--- config.mk ---
export PLATFORM = ihp-sg13g2
export DESIGN_NAME = mem_arbiter_flat
export DESIGN_NICKNAME = d
export VERILOG_FILES = /design/src/rtl/mem_arbiter_if.sv /design/src/rtl/mem_arbiter.sv /design/src/flat_wrapper.sv
export SDC_FILE = /design/constraint.sdc
export NUM_CORES = 1
export LEC_CHECK = 0
export BUFFER_PORTS_ARGS = -buffer_cell sg13g2_buf_2
export CORE_AREA = 30 30 137 140
export DETAILED_ROUTE_END_ITERATION = 6
export DIE_AREA = 0 0 167 170
export PLACE_DENSITY = 0.64
export RECOVER_POWER = 50
export SETUP_SLACK_MARGIN = 0.1
export SYNTH_ARGS = -nofsm -noshare
export SYNTH_HDL_FRONTEND = slang
export SYNTH_SLANG_ARGS = --single-unit
--- constraint.sdc ---
create_clock -name clk_i -period 1.1 [get_ports clk_i]
set_input_delay 0.055 -clock clk_i [delete_from_list [all_inputs] [get_ports clk_i]]
set_output_delay 0.055 -clock clk_i [all_outputs]
set_load 0.05 [all_outputs]
--- src/rtl/mem_arbiter_if.sv ---
// rtl/mem_arbiter_if.sv - requester and memory-array bus for mem_arbiter
interface mem_arbiter_if #(
  parameter int ADDR_W = 7,
  parameter int DATA_W = 8
);
  logic              ld_req;
  logic [ADDR_W-1:0] ld_addr;
  logic [DATA_W-1:0] ld_wdata;
  logic              ld_ack;
  logic              dm_req;
  logic              dm_we;
  logic [ADDR_W-1:0] dm_addr;
  logic [DATA_W-1:0] dm_wdata;
  logic [DATA_W-1:0] dm_rdata;
  logic              dm_ack;
  logic              if_req;
  logic [ADDR_W-1:0] if_addr;
  logic [DATA_W-1:0] if_rdata;
  logic              if_ack;
  logic              mem_en;
  logic              mem_we;
  logic [ADDR_W-1:0] mem_addr;
  logic [DATA_W-1:0] mem_wdata;
  logic [DATA_W-1:0] mem_rdata;
  logic              busy;

  // The master side is everything around the arbiter: requesters plus the array.
  modport master (
    output ld_req, ld_addr, ld_wdata, dm_req, dm_we, dm_addr, dm_wdata,
           if_req, if_addr, mem_rdata,
    input  ld_ack, dm_rdata, dm_ack, if_rdata, if_ack,
           mem_en, mem_we, mem_addr, mem_wdata, busy
  );

  modport slave (
    input  ld_req, ld_addr, ld_wdata, dm_req, dm_we, dm_addr, dm_wdata,
           if_req, if_addr, mem_rdata,
    output ld_ack, dm_rdata, dm_ack, if_rdata, if_ack,
           mem_en, mem_we, mem_addr, mem_wdata, busy
  );
endinterface

--- src/rtl/mem_arbiter.sv ---
// rtl/mem_arbiter.sv - single-port memory sequencer shared by loader, data port and fetch
module mem_arbiter #(
  parameter int ADDR_W   = 7,
  parameter int DATA_W   = 8,
  parameter int RD_LAT   = 1,
  parameter int FAIR_MAX = 4
) (
  input logic          clk_i,
  input logic          reset_i,
  mem_arbiter_if.slave bus
);
  localparam int FW = $clog2(FAIR_MAX + 1);

  typedef enum logic [1:0] {S_IDLE, S_ISSUE, S_WAIT, S_DONE} state_t;
  typedef enum logic [1:0] {OWN_LD, OWN_DM, OWN_IF} owner_t;

  state_t            state_q, state_d;
  owner_t            owner_q, owner_d;
  logic              we_q, we_d;
  logic [ADDR_W-1:0] addr_q, addr_d;
  logic [DATA_W-1:0] wdata_q, wdata_d;
  logic [1:0]        lat_q, lat_d;
  logic [FW-1:0]     fair_q, fair_d;
  logic [DATA_W-1:0] dm_rdata_q, dm_rdata_d;
  logic [DATA_W-1:0] if_rdata_q, if_rdata_d;
  logic              fair_full;

  assign fair_full = (fair_q == FW'(FAIR_MAX));

  always_comb begin
    state_d    = state_q;
    owner_d    = owner_q;
    we_d       = we_q;
    addr_d     = addr_q;
    wdata_d    = wdata_q;
    lat_d      = lat_q;
    fair_d     = fair_q;
    dm_rdata_d = dm_rdata_q;
    if_rdata_d = if_rdata_q;
    case (state_q)
      S_IDLE: begin
        fair_d = '0;
        // A starved fetch overrides the fixed ld > dm > if order, so the
        // counter never needs to saturate explicitly.
        if (bus.if_req && fair_full) begin
          state_d = S_ISSUE;
          owner_d = OWN_IF;
          we_d    = 1'b0;
          addr_d  = bus.if_addr;
          wdata_d = '0;
        end else if (bus.ld_req || bus.dm_req) begin
          state_d = S_ISSUE;
          if (bus.if_req) fair_d = fair_q + 1'b1;
          if (bus.ld_req) begin
            owner_d = OWN_LD;
            we_d    = 1'b1;
            addr_d  = bus.ld_addr;
            wdata_d = bus.ld_wdata;
          end else begin
            owner_d = OWN_DM;
            we_d    = bus.dm_we;
            addr_d  = bus.dm_addr;
            wdata_d = bus.dm_wdata;
          end
        end else if (bus.if_req) begin
          state_d = S_ISSUE;
          owner_d = OWN_IF;
          we_d    = 1'b0;
          addr_d  = bus.if_addr;
          wdata_d = '0;
        end
      end
      S_ISSUE: begin
        if (we_q) begin
          state_d = S_DONE;
        end else begin
          state_d = S_WAIT;
          lat_d   = 2'(RD_LAT - 1);
        end
      end
      S_WAIT: begin
        if (lat_q == 2'd0) begin
          state_d = S_DONE;
          if (owner_q == OWN_IF) if_rdata_d = bus.mem_rdata;
          else                   dm_rdata_d = bus.mem_rdata;
        end else begin
          lat_d = lat_q - 1'b1;
        end
      end
      S_DONE:  state_d = S_IDLE;
      default: state_d = S_IDLE;
    endcase
  end

  always_ff @(posedge clk_i) begin
    if (reset_i) begin
      state_q    <= S_IDLE;
      owner_q    <= OWN_LD;
      we_q       <= 1'b0;
      addr_q     <= '0;
      wdata_q    <= '0;
      lat_q      <= '0;
      fair_q     <= '0;
      dm_rdata_q <= '0;
      if_rdata_q <= '0;
    end else begin
      state_q    <= state_d;
      owner_q    <= owner_d;
      we_q       <= we_d;
      addr_q     <= addr_d;
      wdata_q    <= wdata_d;
      lat_q      <= lat_d;
      fair_q     <= fair_d;
      dm_rdata_q <= dm_rdata_d;
      if_rdata_q <= if_rdata_d;
    end
  end

  assign bus.mem_en    = (state_q == S_ISSUE);
  assign bus.mem_we    = bus.mem_en & we_q;
  assign bus.mem_addr  = addr_q;
  assign bus.mem_wdata = wdata_q;
  assign bus.ld_ack    = (state_q == S_DONE) && (owner_q == OWN_LD);
  assign bus.dm_ack    = (state_q == S_DONE) && (owner_q == OWN_DM);
  assign bus.if_ack    = (state_q == S_DONE) && (owner_q == OWN_IF);
  assign bus.dm_rdata  = dm_rdata_q;
  assign bus.if_rdata  = if_rdata_q;
  assign bus.busy      = (state_q != S_IDLE);
endmodule

--- src/flat_wrapper.sv ---
// flat-port wrapper written by rule: the top's interface ports become plain ports
module mem_arbiter_flat 
#(
  parameter int ADDR_W   = 7,
  parameter int DATA_W   = 8,
  parameter int RD_LAT   = 1,
  parameter int FAIR_MAX = 4
)
  (clk_i, reset_i, bus_ld_req, bus_ld_addr, bus_ld_wdata, bus_dm_req, bus_dm_we, bus_dm_addr, bus_dm_wdata, bus_if_req, bus_if_addr, bus_mem_rdata, bus_ld_ack, bus_dm_rdata, bus_dm_ack, bus_if_rdata, bus_if_ack, bus_mem_en, bus_mem_we, bus_mem_addr, bus_mem_wdata, bus_busy);
  mem_arbiter_if #(.ADDR_W(ADDR_W), .DATA_W(DATA_W)) bus_i ();
  input logic clk_i;
  input logic reset_i;
  input wire logic [$bits(bus_i.ld_req)-1:0] bus_ld_req;
  input wire logic [$bits(bus_i.ld_addr)-1:0] bus_ld_addr;
  input wire logic [$bits(bus_i.ld_wdata)-1:0] bus_ld_wdata;
  input wire logic [$bits(bus_i.dm_req)-1:0] bus_dm_req;
  input wire logic [$bits(bus_i.dm_we)-1:0] bus_dm_we;
  input wire logic [$bits(bus_i.dm_addr)-1:0] bus_dm_addr;
  input wire logic [$bits(bus_i.dm_wdata)-1:0] bus_dm_wdata;
  input wire logic [$bits(bus_i.if_req)-1:0] bus_if_req;
  input wire logic [$bits(bus_i.if_addr)-1:0] bus_if_addr;
  input wire logic [$bits(bus_i.mem_rdata)-1:0] bus_mem_rdata;
  output wire logic [$bits(bus_i.ld_ack)-1:0] bus_ld_ack;
  output wire logic [$bits(bus_i.dm_rdata)-1:0] bus_dm_rdata;
  output wire logic [$bits(bus_i.dm_ack)-1:0] bus_dm_ack;
  output wire logic [$bits(bus_i.if_rdata)-1:0] bus_if_rdata;
  output wire logic [$bits(bus_i.if_ack)-1:0] bus_if_ack;
  output wire logic [$bits(bus_i.mem_en)-1:0] bus_mem_en;
  output wire logic [$bits(bus_i.mem_we)-1:0] bus_mem_we;
  output wire logic [$bits(bus_i.mem_addr)-1:0] bus_mem_addr;
  output wire logic [$bits(bus_i.mem_wdata)-1:0] bus_mem_wdata;
  output wire logic [$bits(bus_i.busy)-1:0] bus_busy;
  assign bus_i.ld_req = bus_ld_req;
  assign bus_i.ld_addr = bus_ld_addr;
  assign bus_i.ld_wdata = bus_ld_wdata;
  assign bus_i.dm_req = bus_dm_req;
  assign bus_i.dm_we = bus_dm_we;
  assign bus_i.dm_addr = bus_dm_addr;
  assign bus_i.dm_wdata = bus_dm_wdata;
  assign bus_i.if_req = bus_if_req;
  assign bus_i.if_addr = bus_if_addr;
  assign bus_i.mem_rdata = bus_mem_rdata;
  assign bus_ld_ack = bus_i.ld_ack;
  assign bus_dm_rdata = bus_i.dm_rdata;
  assign bus_dm_ack = bus_i.dm_ack;
  assign bus_if_rdata = bus_i.if_rdata;
  assign bus_if_ack = bus_i.if_ack;
  assign bus_mem_en = bus_i.mem_en;
  assign bus_mem_we = bus_i.mem_we;
  assign bus_mem_addr = bus_i.mem_addr;
  assign bus_mem_wdata = bus_i.mem_wdata;
  assign bus_busy = bus_i.busy;
  mem_arbiter #(.ADDR_W(ADDR_W), .DATA_W(DATA_W), .RD_LAT(RD_LAT), .FAIR_MAX(FAIR_MAX)) u_core (.clk_i(clk_i), .reset_i(reset_i), .bus(bus_i));
endmodule
# ---- After elaboration in Yosys (flattened, before gate mapping)
# Index checks and enable logic that the tools add are counted.
dict set report totals {
  regBits 41
  latch_bits 0
  mem_bits_rw 0
  rom_bits 0
  in_bits 51
  output_inout_bits 37
  wordCells 67
  memories 0
}
dict set report op_classes {
  add_sub_neg 2
  mul 0
  div_mod_pow 0
  magnitude_cmp 0
  eq_ne 10
  n_shift 0
  n_mux 28
  bitwise_logic 2
  reduce_logical 16
}
# op count
set op_table {}
lappend op_table {{two-way mux 8 bit} 4}
lappend op_table {{two-way mux 7 bit} 4}
lappend op_table {{two-way mux 2 bit} 9}
lappend op_table {{two-way mux 3 bit} 3}
lappend op_table {{AND reduction 3 bit} 3}
lappend op_table {{case mux 2 bit (4 select lines)} 1}
lappend op_table {{equality test 2 bit, second input constant} 3}
lappend op_table {{zero test 2 bit} 3}
lappend op_table {{two-way mux 1 bit} 6}
lappend op_table {{equality test 2 x 1 -> 1 bit, second input constant} 2}
lappend op_table {{logical AND 1 bit} 4}
lappend op_table {{inequality test 2 bit, second input constant} 2}
lappend op_table {{inequality test 4 x 2 -> 1 bit, second input constant} 1}
lappend op_table {{case mux 2 bit (2 select lines)} 1}
lappend op_table {{AND reduction 2 bit} 2}
lappend op_table {{nonzero test 2 bit} 2}
lappend op_table {{adder 3 x 1 -> 3 bit, second input constant} 1}
lappend op_table {{equality test 3 bit, second input constant} 1}
lappend op_table {{nonzero test 3 bit} 1}
lappend op_table {{inequality test 2 x 1 -> 1 bit, second input constant} 1}
lappend op_table {{subtractor 2 x 1 -> 2 bit, second input constant} 1}
lappend op_table {{bitwise AND 1 bit} 1}
lappend op_table {{logical OR 1 bit} 1}
lappend op_table {{NOT 1 bit} 1}

# ---- Depth between registers and ports, before layout
# Gate-level depths: netlist of the first run.
dict set report logic_depth {
  depth_word 4
  mapped_depth 6
}

# ---- Worst setup path before layout of the first run
# No wires, ideal clock.
dict set report synth_timing {
  path_kind {reg2reg}
  startpoint {register u_core.state_q[1]}
  endpoint {register u_core.wdata_q[0] (netlist: u_core.bus.mem_wdata[0])}
  setup_time_ps 123
  arrival_ps 860
  path_slack_ps 117
  path_stages_with_launch 7
  path_buffers 1
  period_less_slack_ps 983
  path_cell_list {dfrbpq_1 nor2_2 inv_2 a221oi_1 buf_2 a22oi_1 nor2_1}
}
dict set report synth_between {
  elab_chain_len 2
}
# item line
set synth_rtl {}
lappend synth_rtl {{start, declared} mem_arbiter.sv:17} ;# state_t state_q, state_d;
lappend synth_rtl {{start signal, assigned} mem_arbiter.sv:107} ;# state_q <= state_d;
lappend synth_rtl {{zero test 2 bit} mem_arbiter.sv:40} ;# case (state_q)
lappend synth_rtl {{AND reduction 2 bit (no source line)} -}
lappend synth_rtl {{end signal, assigned} mem_arbiter.sv:111} ;# wdata_q <= wdata_d;
lappend synth_rtl {{end, declared} mem_arbiter.sv:21} ;# logic [DATA_W-1:0] wdata_q, wdata_d;
# Every way passes these cells.
# A chain may end at the register's enable or synchronous reset.

# ---- Worst setup path in the final report of the first run
dict set report layout_timing {
  startpoint {register u_core.state_q[0]}
  endpoint {register u_core.dm_rdata_q[2] (netlist: u_core.bus.dm_rdata[2])}
}
dict set report layout_between {
  elab_chain_len 2
}
# item line
set layout_rtl {}
lappend layout_rtl {{equality test 2 bit} mem_arbiter.sv:40}
lappend layout_rtl {{AND reduction 3 bit (no source line)} -}
lappend layout_rtl {{end signal, assigned} mem_arbiter.sv:114} ;# dm_rdata_q <= dm_rdata_d;
lappend layout_rtl {{end, declared} mem_arbiter.sv:24} ;# logic [DATA_W-1:0] dm_rdata_q, dm_rdata_d;
# Every way passes these cells.

==> results of run 1 <==
cell type report:
cell class,instances,area (um2)
tie cells,41,298
clock inverters,7,38.1
clock buffers,9,131
multi-input cells,161,1690
fillers,747,6310
repair buffers,120,1110
inverters,16,92.5
flip-flops and latches,41,2020
synthesized netlist by cell type, drive strengths merged (7+ instances only):
master,n
o21ai,14
a22oi,12
nand2,22
buf,13
a21oi,29
nor2,18
dfrbpq,41
mux2,15
inv,16
and2,8
nand3b,7
nand2b,19
stage by stage:
step,setup WS [ps],area (um2)
floorplan,117,4200
global placement,128,4990
detailed placement,79.0,4990
CTS,74.3,5270
global route,43.8,5370
finish,106,5370
flip-flops by register name, summed over array words and instances (netlist names):
register	flops
u_core.bus.if_rdata	8
u_core.owner_q	2
u_core.state_q	2
u_core.bus.mem_addr	7
u_core.lat_q	2
u_core.bus.mem_wdata	8
u_core.bus.dm_rdata	8
u_core.fair_q	3
u_core.we_q	1
report_power, final:
part           internal (mW)  total [mW]  switching [mW]
Combinational          0.236       0.596           0.360
Sequential              2.13        2.17          0.0388
Clock                  0.320       0.670           0.350
Total                   2.69        3.44           0.749
metal layers:
layer,global-route usage,part of all wire,vias to the layer above
Metal1,-,-,1105
Metal2,0.124,0.61,835
Metal3,0.0644,0.38,24
Metal4,0,0.011,0
Metal5,0,0,-
worst max-delay path by stage:
stage / from / to / slack, ps / cells after the start
after floorplan: u_core.state_q[1]$_SDFFE_PP0P_ / u_core.bus.mem_wdata[0]$_SDFFE_PP0P_ / 120 / 6
final: u_core.state_q[0]$_SDFFE_PP0P_ / u_core.bus.dm_rdata[2]$_SDFFE_PP0P_ / 110 / 5
after detailed placement: u_core.state_q[0]$_SDFFE_PP0P_ / u_core.bus.mem_wdata[2]$_SDFFE_PP0P_ / 80 / 6
after global placement: u_core.owner_q[0]$_SDFFE_PP0P_ / u_core.bus.if_rdata[1]$_SDFFE_PP0P_ / 130 / 5
after CTS: u_core.state_q[1]$_SDFFE_PP0P_ / bus_ld_ack / 70 / 4
after global routing: u_core.state_q[1]$_SDFFE_PP0P_ / bus_mem_we / 40 / 6
cells by family (layout without fill, tap and decap cells):
kind of cell    Yosys count  in the layout  synth area share
compound gates           57             57             0.144
simple gates             89             89             0.208
mux                      15             15            0.0695
flops                    41             41             0.513
buf+inv                  29            152            0.0635
other cells               1             41           0.00185
layout by cell type, fill, tap and decap left out, drive strengths merged:
cell type    synthesis  routed
a21o                 1       1
a21oi               29      29
a221oi               1       1
a22oi               12      12
and2                 8       8
and3                 1       1
buf                 13     122
dfrbpq              41      41
dlygate4sd3          0       7
inv                 16      23
mux2                15      15
nand2               22      22
nand2b              19      19
nand3b               7       7
nand4                1       1
nor2                18      18
nor2b                2       2
nor3                 4       4
nor4                 4       4
o21ai               14      14
or2                  2       2
or3                  1       1
tiehi                1      41
repair_timing:
action	4_1_cts	5_1_grt
endpoints found under the setup margin	20	37
resized for setup	10	20
pin swaps	0	12
hold buffers	4	3
setup buffers	1	5
hold endpoints to repair	6	3
critical path: cells and delay by family, from the launching register on:
family	cells	cell delay [ps]
buffers and inverters	1	150
flip-flops	1	220
AND/OR/NAND/NOR	3	400
AO/OA/AOI/OAI	1	80
==> results.md, run 1 <==
* Status: complete, no violations
* Main flop type after synthesis: dfrbpq_1
* ANT cells at 0
* Max-fanout violation count at 0
* RSZ-0062 raised after global routing: true
* Min-Delay Startpoint: bus_mem_rdata[3]
* Critical Path Fanout Max at 6
* PwrDens at 640 mW/mm2
* Post-synthesis instance total at 232
* DIE AREA at 0.0284 mm2
* Well tap count at 0
* Clock tree buffer depth at 2
* Top cell type's share of synthesized area at 0.513
* Crit-path cells: nand2b_2 > nor4_2 > buf_2 > nand2_1 > a21oi_1
* Worst Hold Endpoint: u_core.bus.if_rdata[3]$_SDFFE_PP0P_
* Area grow syn2layout at 37.2%
* CP Launch Type: register
* Nets@finish at approximately 440
* Post-synth top area cell: dfrbpq_1
* Final Critical Period at between 900 and 1000 ps
* Crit-path max cell delay at approximately 220 ps
* Synth Warn # at 1
* Total Power at 3.44 mW
* Initial antenna violation count at 0
* CP Capture Type: register
* Initial core utilization at 0.335
* Hold Slack at roughly 16 ps
* Port bufs at between 80 and 90
* Headroom to the max-slew limit at 0.903
* Metal3 Wirelength at 3750 um
* Metal4 WL at 112 um
* Num CTS Buffers at 9
* Dpl cells at 366
* Post-Syn Area per Cell at approximately 17 um2
* Worst vdd ir at 6.92 mV
* Clock tree root driver cell: buf_4
* Final Util at 0.460
* Crit path DAT at 1090 ps
* Row cnt at 29
* Critical path's slowest cell: dfrbpq_2
* Final setup fails at 0
* DRC viols at 0
* Reg2reg path depth at 5
* First-pass GRT wire length at 14100 um
* Clock net sink count at 41
* Worst Hold Class: in2reg
* Worst-Margin Slew at 244 ps
* GRT Overall Usage at 0.0453
* Core area at 0.0117 mm2
* Hold Fails Final Rpt at 0
* Worst reg-to-reg setup slack at ~110 ps
* Metal2 WL at ~6000 um
* DP Wirelength at slightly below 8000 um
* Critical Path RT at 1190 ps
* Die width at roughly 170 um
* FF-to-FF Start: u_core.state_q[0]$_SDFFE_PP0P_
* Post-synthesis sequential element count at 41
* Max-slew violations at 0
* Netlist cell types at 31
* Synth top area cells: dfrbpq_1 51%, mux2_1 7.0%, a21oi_1 6.0%
* Drt total wl at 9820 um
* Die H at 170 um
* Fin crit share at 0.904
* Sequential share of the synthesized area at 0.513
* R2R Path End: u_core.bus.dm_rdata[2]$_SDFFE_PP0P_
* Max Cap Violations at 0
* Post-DR vias/cell at 4.97
* Final setup TNS at 0 ps
* H-tree levels at 3
* Via Count at ~2000
* Clock skew at 1.72 ps
* Critical path class: reg2reg
* Io pins at 88
* Layout cell share with drive strength beyond 1 at 0.248
* Average wire per standard cell at 24.9 um
* DRT antenna net count at 0
* RePlAce Congestion at 0.521
* Worst-path clk slew at ~40 ps
* Hold Path Depth at 3
* Peak Freq at 1010 MHz
* CTS tree: done
* Grt total ovfl at 0
* Clock Latency Late Sink at 220 ps
* Lkg Pwr at 413 nW
* Vias in the first global route at 2020
* Drt first pass iters at 4
* Mapped Area at around 0.004 mm2
* Fin cells at a little under 400
* Drt initial violations at 56
* Pin count of the biggest net entering global routing at 9
Power figures use the tool's default switching activity.
==> inputs of run 2 (changes only) <==
--- a/config.mk
+++ b/config.mk
@@ -11,6 +11,7 @@
 export DIE_AREA = 0 0 167 170
 export PLACE_DENSITY = 0.64
 export RECOVER_POWER = 50
+export REMOVE_ABC_BUFFERS = 1
 export SETUP_SLACK_MARGIN = 0.1
 export SYNTH_ARGS = -nofsm -noshare
 export SYNTH_HDL_FRONTEND = slang
==> constraint.sdc (replaced) <==
create_clock -name clk_i -period 1.3 [get_ports clk_i]
set_input_delay 0.065 -clock clk_i [delete_from_list [all_inputs] [get_ports clk_i]]
set_output_delay 0.065 -clock clk_i [all_outputs]
set_load 0.05 [all_outputs]
==> results.md, run 2 (synthesis results as in run 1) <==
* Status: complete, no violations
* Clock net sink count at 41 (unchanged)
* DRT antenna net count at 0 (unchanged)
* CP most frequent cell: nand2b_1
* Clock Latency Late Sink at 230 ps (about the same)
* Area grow syn2layout at 32.8%
* Critical Path Fanout Max at 8 (+2)
* Setup slack after layout at 177 ps (+70.9 ps)
* Drt total wl at 9700 um (-1.3%)
* Critical Path RT at 1410 ps (+220 ps)
* Internal power at 2.25 mW (-16%)
* Combinational power share at 0.164 (-0.009)
* Clock tree root driver cell: buf_4
* Final setup TNS at 0 ps (unchanged)
* Die width at 167 um (unchanged)
* Hold Fails Final Rpt at 0 (unchanged)
* Io pins at 88 (unchanged)
* Place WS at 214 ps (+135 ps)
* Worst vdd ir at 4.36 mV (-37%)
* Metal2 WL at 4480 um (-25%)
* GR Layer Usage Metal2 at 0.0982 (-0.0258)
* Switching portion of total power at 0.219 (+0.00152)
* Grt total ovfl at 0 (unchanged)
* Row cnt at 29 (unchanged)
* Initial core utilization at 0.335 (unchanged)
* ANT cells at 0 (unchanged)
* Commonest non-fill, non-tap cell in the layout: buf_2
* DRC viols at 0 (unchanged)
* GRT Overall Usage at 0.0464 (+0.00114)
* H-tree levels at 3 (unchanged)
* Critical path's slowest cell: dfrbpq_1
* Crit-path max cell delay at 250 ps (+30 ps)
* Via Count at 1991 (+1.4%)
* RSZ-0062 raised after global routing: false
* Port bufs at 87 (unchanged)
* Worst path top cell family by delay: simple AND/OR/NAND/NOR gates
* Worst path bufs/invs at 1 (unchanged)
* Post-route cell area at 0.00520 mm2 (-3.2%)
* PwrDens at 555 mW/mm2 (-13%)
* Clock skew at 2.51 ps (+0.791 ps)
* Final Critical Period at 1120 ps (+129 ps)
* Pin count of the biggest net entering global routing at 9 (unchanged)
* Core area at 0.0117 mm2 (unchanged)
* Peak Freq at 890 MHz (-11%)
* Metal3 Wirelength at 5170 um (+38%)
* CTS tree: done
* DP Wirelength at 8130 um (+2.2%)
* Critical path class: reg2reg
* Crit path DAT at 1230 ps (+140 ps)
* CP Capture Type: register
* First-pass GRT wire length at 14200 um (+0.81%)
* Lkg Pwr at 423 nW (+2.4%)
* Max-slew violations at 0 (unchanged)
* Worst Hold Class: in2reg
* Worst-path clk slew at 40 ps (about the same)
* Vias in the first global route at 2119 (+4.9%)
* Drt initial violations at 96 (+71%)
* Clock tree buffer depth at 2 (unchanged)
* Max Cap Violations at 0 (unchanged)
* Num CTS Buffers at 9 (unchanged)
* Well tap count at 0 (unchanged)
* Nets@finish at 435 (-1.4%)
* Max-fanout violation count at 0 (unchanged)
* Metal4 Track Usage GR at 0 (unchanged)
* CP Launch Type: register
* Global route hottest layer: Metal2
* Headroom to the max-slew limit at 0.898 (-0.00459)
* Metal4 WL at 49 um (-56%)
* Metal3 usage in global routing at 0.0881 (+0.0236)
* Post-DR vias/cell at 5.12 (+2.9%)
* DIE AREA at 0.0284 mm2 (unchanged)
* Layout cell share with drive strength beyond 1 at 0.190 (-0.0579)
* Die H at 170 um (unchanged)
* DP Area at 0.00498 mm2 (-0.11%)
* Average wire per standard cell at 24.9 um (+0.27%)
* Clock power frac at 0.199 (+0.004)
* Sequential share of power at 0.637 (+0.005)
* Sw power at 0.632 mW (-16%)
* Final setup fails at 0 (unchanged)
* Fin crit share at 0.864 (-0.0397)
* Drt first pass iters at 4 (unchanged)
* Worst-Margin Slew at 255 ps (+11.5 ps)
* Most frequent cells in the layout: 57 x buf_2, 50 x buf_1, 41 x dfrbpq_1, 41 x tiehi, 26 x a21oi_1
* RePlAce Congestion at 0.572 (+9.7%)
* Initial antenna violation count at 0 (unchanged)
* Crit-path cells: nand2b_1 > nor4_2 > buf_1 > nand2b_1 > a21oi_1
-- run 2: area by class of cell --
type                            count  area, um2
Clock inverter                      7       38.1
Fill cell                         740       6480
Clock buffer                        9        131
Sequential cell                    41       2010
Timing Repair Buffer              114        994
Multi-Input combinational cell    161       1640
Tie cell                           41        298
Inverter                           16       88.9
-- run 2: per-stage QoR --
stage          total power, mW  hold WS, ps  cells  utilization
5_1_grt                   3.02         1.60    389        0.445
3_5_place_dp              2.34          239    366        0.427
4_1_cts                   2.92         1.90    383        0.443
2_1_floorplan             2.14          115    259            -
3_3_place_gp              2.33          232    366        0.427
6_report                  2.88         18.6    389        0.445
-- run 2: repair_timing --
item / CTS / global route
resized for setup: 0 / 0
setup buffers: 0 / 0
hold buffers: 1 / 6
endpoints found under the hold margin: 2 / 9
-- run 2: power by group through the flow --
| stage | Sequential [mW] | Combinational (mW) | Clock [mW] |
|---|---|---|---|
| floorplan | 1.95 | 0.196 | 0 |
| global placement | 1.86 | 0.474 | 0 |
| detailed placement | 1.86 | 0.478 | 0 |
| CTS | 1.84 | 0.481 | 0.603 |
| global route | 1.84 | 0.515 | 0.665 |
| finish | 1.84 | 0.473 | 0.574 |
-- run 2: final timing paths --
kind / startpoint / end / slack [ps] / cells after the start
min reg2reg: u_core.bus.mem_addr[5]$_SDFFE_PP0P_ / u_core.bus.mem_addr[5]$_SDFFE_PP0P_ / 300 / 2
min: bus_mem_rdata[6] / u_core.bus.if_rdata[6]$_SDFFE_PP0P_ / 20 / 3
max: u_core.state_q[1]$_SDFFE_PP0P_ / u_core.bus.dm_rdata[0]$_SDFFE_PP0P_ / 180 / 5
max reg2reg: u_core.state_q[1]$_SDFFE_PP0P_ / u_core.bus.dm_rdata[0]$_SDFFE_PP0P_ / 180 / 5
-- run 2: metal layers --
layer	part of all wire	vias up
Metal1	-	1086
Metal2	0.46	889
Metal3	0.53	16
Metal4	0.0051	0
Metal5	0	-
-- run 2: worst min-delay path, delay by kind of cell --
family	cells	cell delay, ps
buffers and inverters	1	70
AND/OR/NAND/NOR	1	30
AO/OA/AOI/OAI	1	50
==> inputs of run 3 (changes only) <==
--- a/config.mk
+++ b/config.mk
@@ -9,6 +9,8 @@
 export CORE_AREA = 30 30 137 140
 export DETAILED_ROUTE_END_ITERATION = 6
 export DIE_AREA = 0 0 167 170
+export GPL_ROUTABILITY_DRIVEN = 1
+export HOLD_SLACK_MARGIN = 0.15
 export PLACE_DENSITY = 0.64
 export RECOVER_POWER = 50
 export REMOVE_ABC_BUFFERS = 1
==> results.md, run 3 (synthesis results as in run 1) <==
* Core area at 0.0117 mm2 (unchanged)
* DRC viols at 0 (unchanged)
* Hold Path Depth at 4 (+1)
* DRT antenna net count at 0 (unchanged)
* Clock net sink count at 41 (unchanged)
* Post-DR vias/cell at 5.07 (-0.97%)
* Worst vdd ir at 6.33 mV (+45%)
* Reg2reg path depth at 5 (unchanged)
* DP Wirelength at 8130 um (unchanged)
* Layout cell share with drive strength beyond 1 at 0.172 (-0.0181)
* FF-to-FF Start: u_core.state_q[1]$_SDFFE_PP0P_
* GRT Overall Usage at 0.0512 (+0.00484)
* Max-slew violations at 0 (unchanged)
* Commonest non-fill, non-tap cell in the layout: buf_2
* Crit path DAT at 1220 ps (about the same)
* CP Launch Type: input port
* Worst reg-to-reg setup slack at 180 ps (about the same)
* Peak Freq at 891 MHz (about the same)
* Clock skew at 3.72 ps (+1.21 ps)
* Worst path bufs/invs at 3 (+2)
* Critical Path Fanout Max at 7 (-1)
* RSZ-0062 raised after global routing: false
* Hold Slack at 173 ps (+154 ps)
* Clock Latency Late Sink at 230 ps (about the same)
* Initial core utilization at 0.335 (unchanged)
* Lkg Pwr at 402 nW (-5.0%)
* Max Cap Violations at 0 (unchanged)
* Critical path class: in2reg
* Io pins at 88 (unchanged)
* Row cnt at 29 (unchanged)
* Worst Hold Class: in2reg
* Final Critical Period at 1120 ps (-0.442 ps)
* CP Capture Type: register
* Worst Hold Endpoint: u_core.we_q$_SDFFE_PP0P_
* Worst-Margin Slew at 270 ps (+14.6 ps)
* R2R Path End: u_core.bus.dm_rdata[0]$_SDFFE_PP0P_
* Headroom to the max-slew limit at 0.892 (-0.00583)
* Initial antenna violation count at 0 (unchanged)
* Vias in the first global route at 2338 (+10%)
* Num CTS Buffers at 9 (unchanged)
* Worst path top cell family by delay: buffers and inverters
* H-tree levels at 3 (unchanged)
* Average wire per standard cell at 25.2 um (+1.1%)
* Port bufs at 87 (unchanged)
* Die width at 167 um (unchanged)
* RePlAce Congestion at 0.572 (unchanged)
* Area grow syn2layout at 47.4%
* Drt total wl at 10700 um (+10%)
* Crit-path max cell delay at 370 ps (+120 ps)
* DIE AREA at 0.0284 mm2 (unchanged)
* Grt total ovfl at 0 (unchanged)
* CTS resizes at 0 (unchanged)
* Critical path's slowest cell: dlygate4sd3_1
* PwrDens at 514 mW/mm2 (-7.3%)
* Critical Path RT at 1400 ps (about the same)
* Well tap count at 0 (unchanged)
* First-pass GRT wire length at 15900 um (+12%)
* Die H at 170 um (unchanged)
* FILL cells at 698 (-5.7%)
* Pin count of the biggest net entering global routing at 9 (unchanged)
* Final setup TNS at 0 ps (unchanged)
* Drt initial violations at 80 (-17%)
* Final setup fails at 0 (unchanged)
* ANT cells at 0 (unchanged)
* Min-Delay Startpoint: bus_ld_req
* Fin crit share at 0.864 (about the same)
* Clock tree root driver cell: buf_4
* Drt first pass iters at 4 (unchanged)
* Nets@finish at 470 (+8.0%)
* Max-fanout violation count at 0 (unchanged)
* Clock tree buffer depth at 2 (unchanged)
* Most frequent cells in the layout: 56 x buf_2, 51 x buf_1, 42 x dlygate4sd3_1
* CTS tree: done
* Hold Fails Final Rpt at 0 (unchanged)
* Via Count at 2149 (+7.9%)
* Worst-path clk slew at 50 ps (about the same)
* Status: complete, no violations
* Crit-path cells: dlygate4sd3_1 > buf_1 > and2_1 > a22oi_1 > buf_2 > mux2_1 > o21ai_1
==> run 3: cell type report <==
cell class | count | area [um2] | area share
Timing Repair Buffer | 149 | 1560 | 0.271
Tie cell | 41 | 298 | 0.0516
Sequential cell | 41 | 2010 | 0.348
Inverter | 16 | 88.9 | 0.0154
Clock inverter | 7 | 38.1 | 0.00661
Clock buffer | 9 | 131 | 0.0226
Multi-Input combinational cell | 161 | 1640 | 0.284
==> run 3: power breakdown <==
part	internal [mW]	switching [mW]	total (mW)
logic	0.240	0.311	0.551
registers	1.80	0.0345	1.84
clock network	0.271	0.307	0.578
==> run 3: repair_timing <==
item / in CTS / in global routing
hold buffers: 42 / 0
setup buffers: 0 / 0
hold endpoints to repair: 34 / 0
==> run 3: how the worst max path moves through the flow <==
stage	depth (start not counted)	endpoint	slack, ps	startpoint
after detailed placement	5	u_core.bus.dm_rdata[0]$_SDFFE_PP0P_	210	u_core.state_q[0]$_SDFFE_PP0P_
after CTS	7	u_core.bus.mem_addr[1]$_SDFFE_PP0P_	190	bus_if_req
after global routing	6	u_core.bus.mem_wdata[6]$_SDFFE_PP0P_	60	u_core.state_q[0]$_SDFFE_PP0P_
after floorplan	5	u_core.bus.mem_wdata[0]$_SDFFE_PP0P_	170	u_core.state_q[1]$_SDFFE_PP0P_
after global placement	5	u_core.bus.dm_rdata[7]$_SDFFE_PP0P_	280	u_core.state_q[0]$_SDFFE_PP0P_
final	7	u_core.bus.mem_addr[1]$_SDFFE_PP0P_	180	bus_if_req
==> run 3: per-layer routing <==
layer / global-route usage / wire length [um] / share of wire / vias up
Metal4: 0 / 92 / 0.0086 / 0
Metal3: 0.0910 / 5320 / 0.50 / 23
Metal5: 0 / 0 / 0 / -
Metal1: - / - / - / 1154
Metal2: 0.117 / 5270 / 0.49 / 972
==> run 3: through the flow <==
stage	cell area (um2)	setup WS (ps)	std cells	power, mW	utilization
after floorplan	4050	170	259	2.14	-
after global placement	4980	277	366	2.33	0.427
after detailed placement	4980	214	366	2.34	0.427
after CTS	5840	193	424	3.00	0.500
after global routing	5770	56.8	424	3.10	0.494
final	5770	177	424	2.97	0.494
==> run 3: tightest hold or removal path: stages <==
cell     delay (ps)
buf_2            80
or2_1           110
nand4_1          50
a21oi_1          60
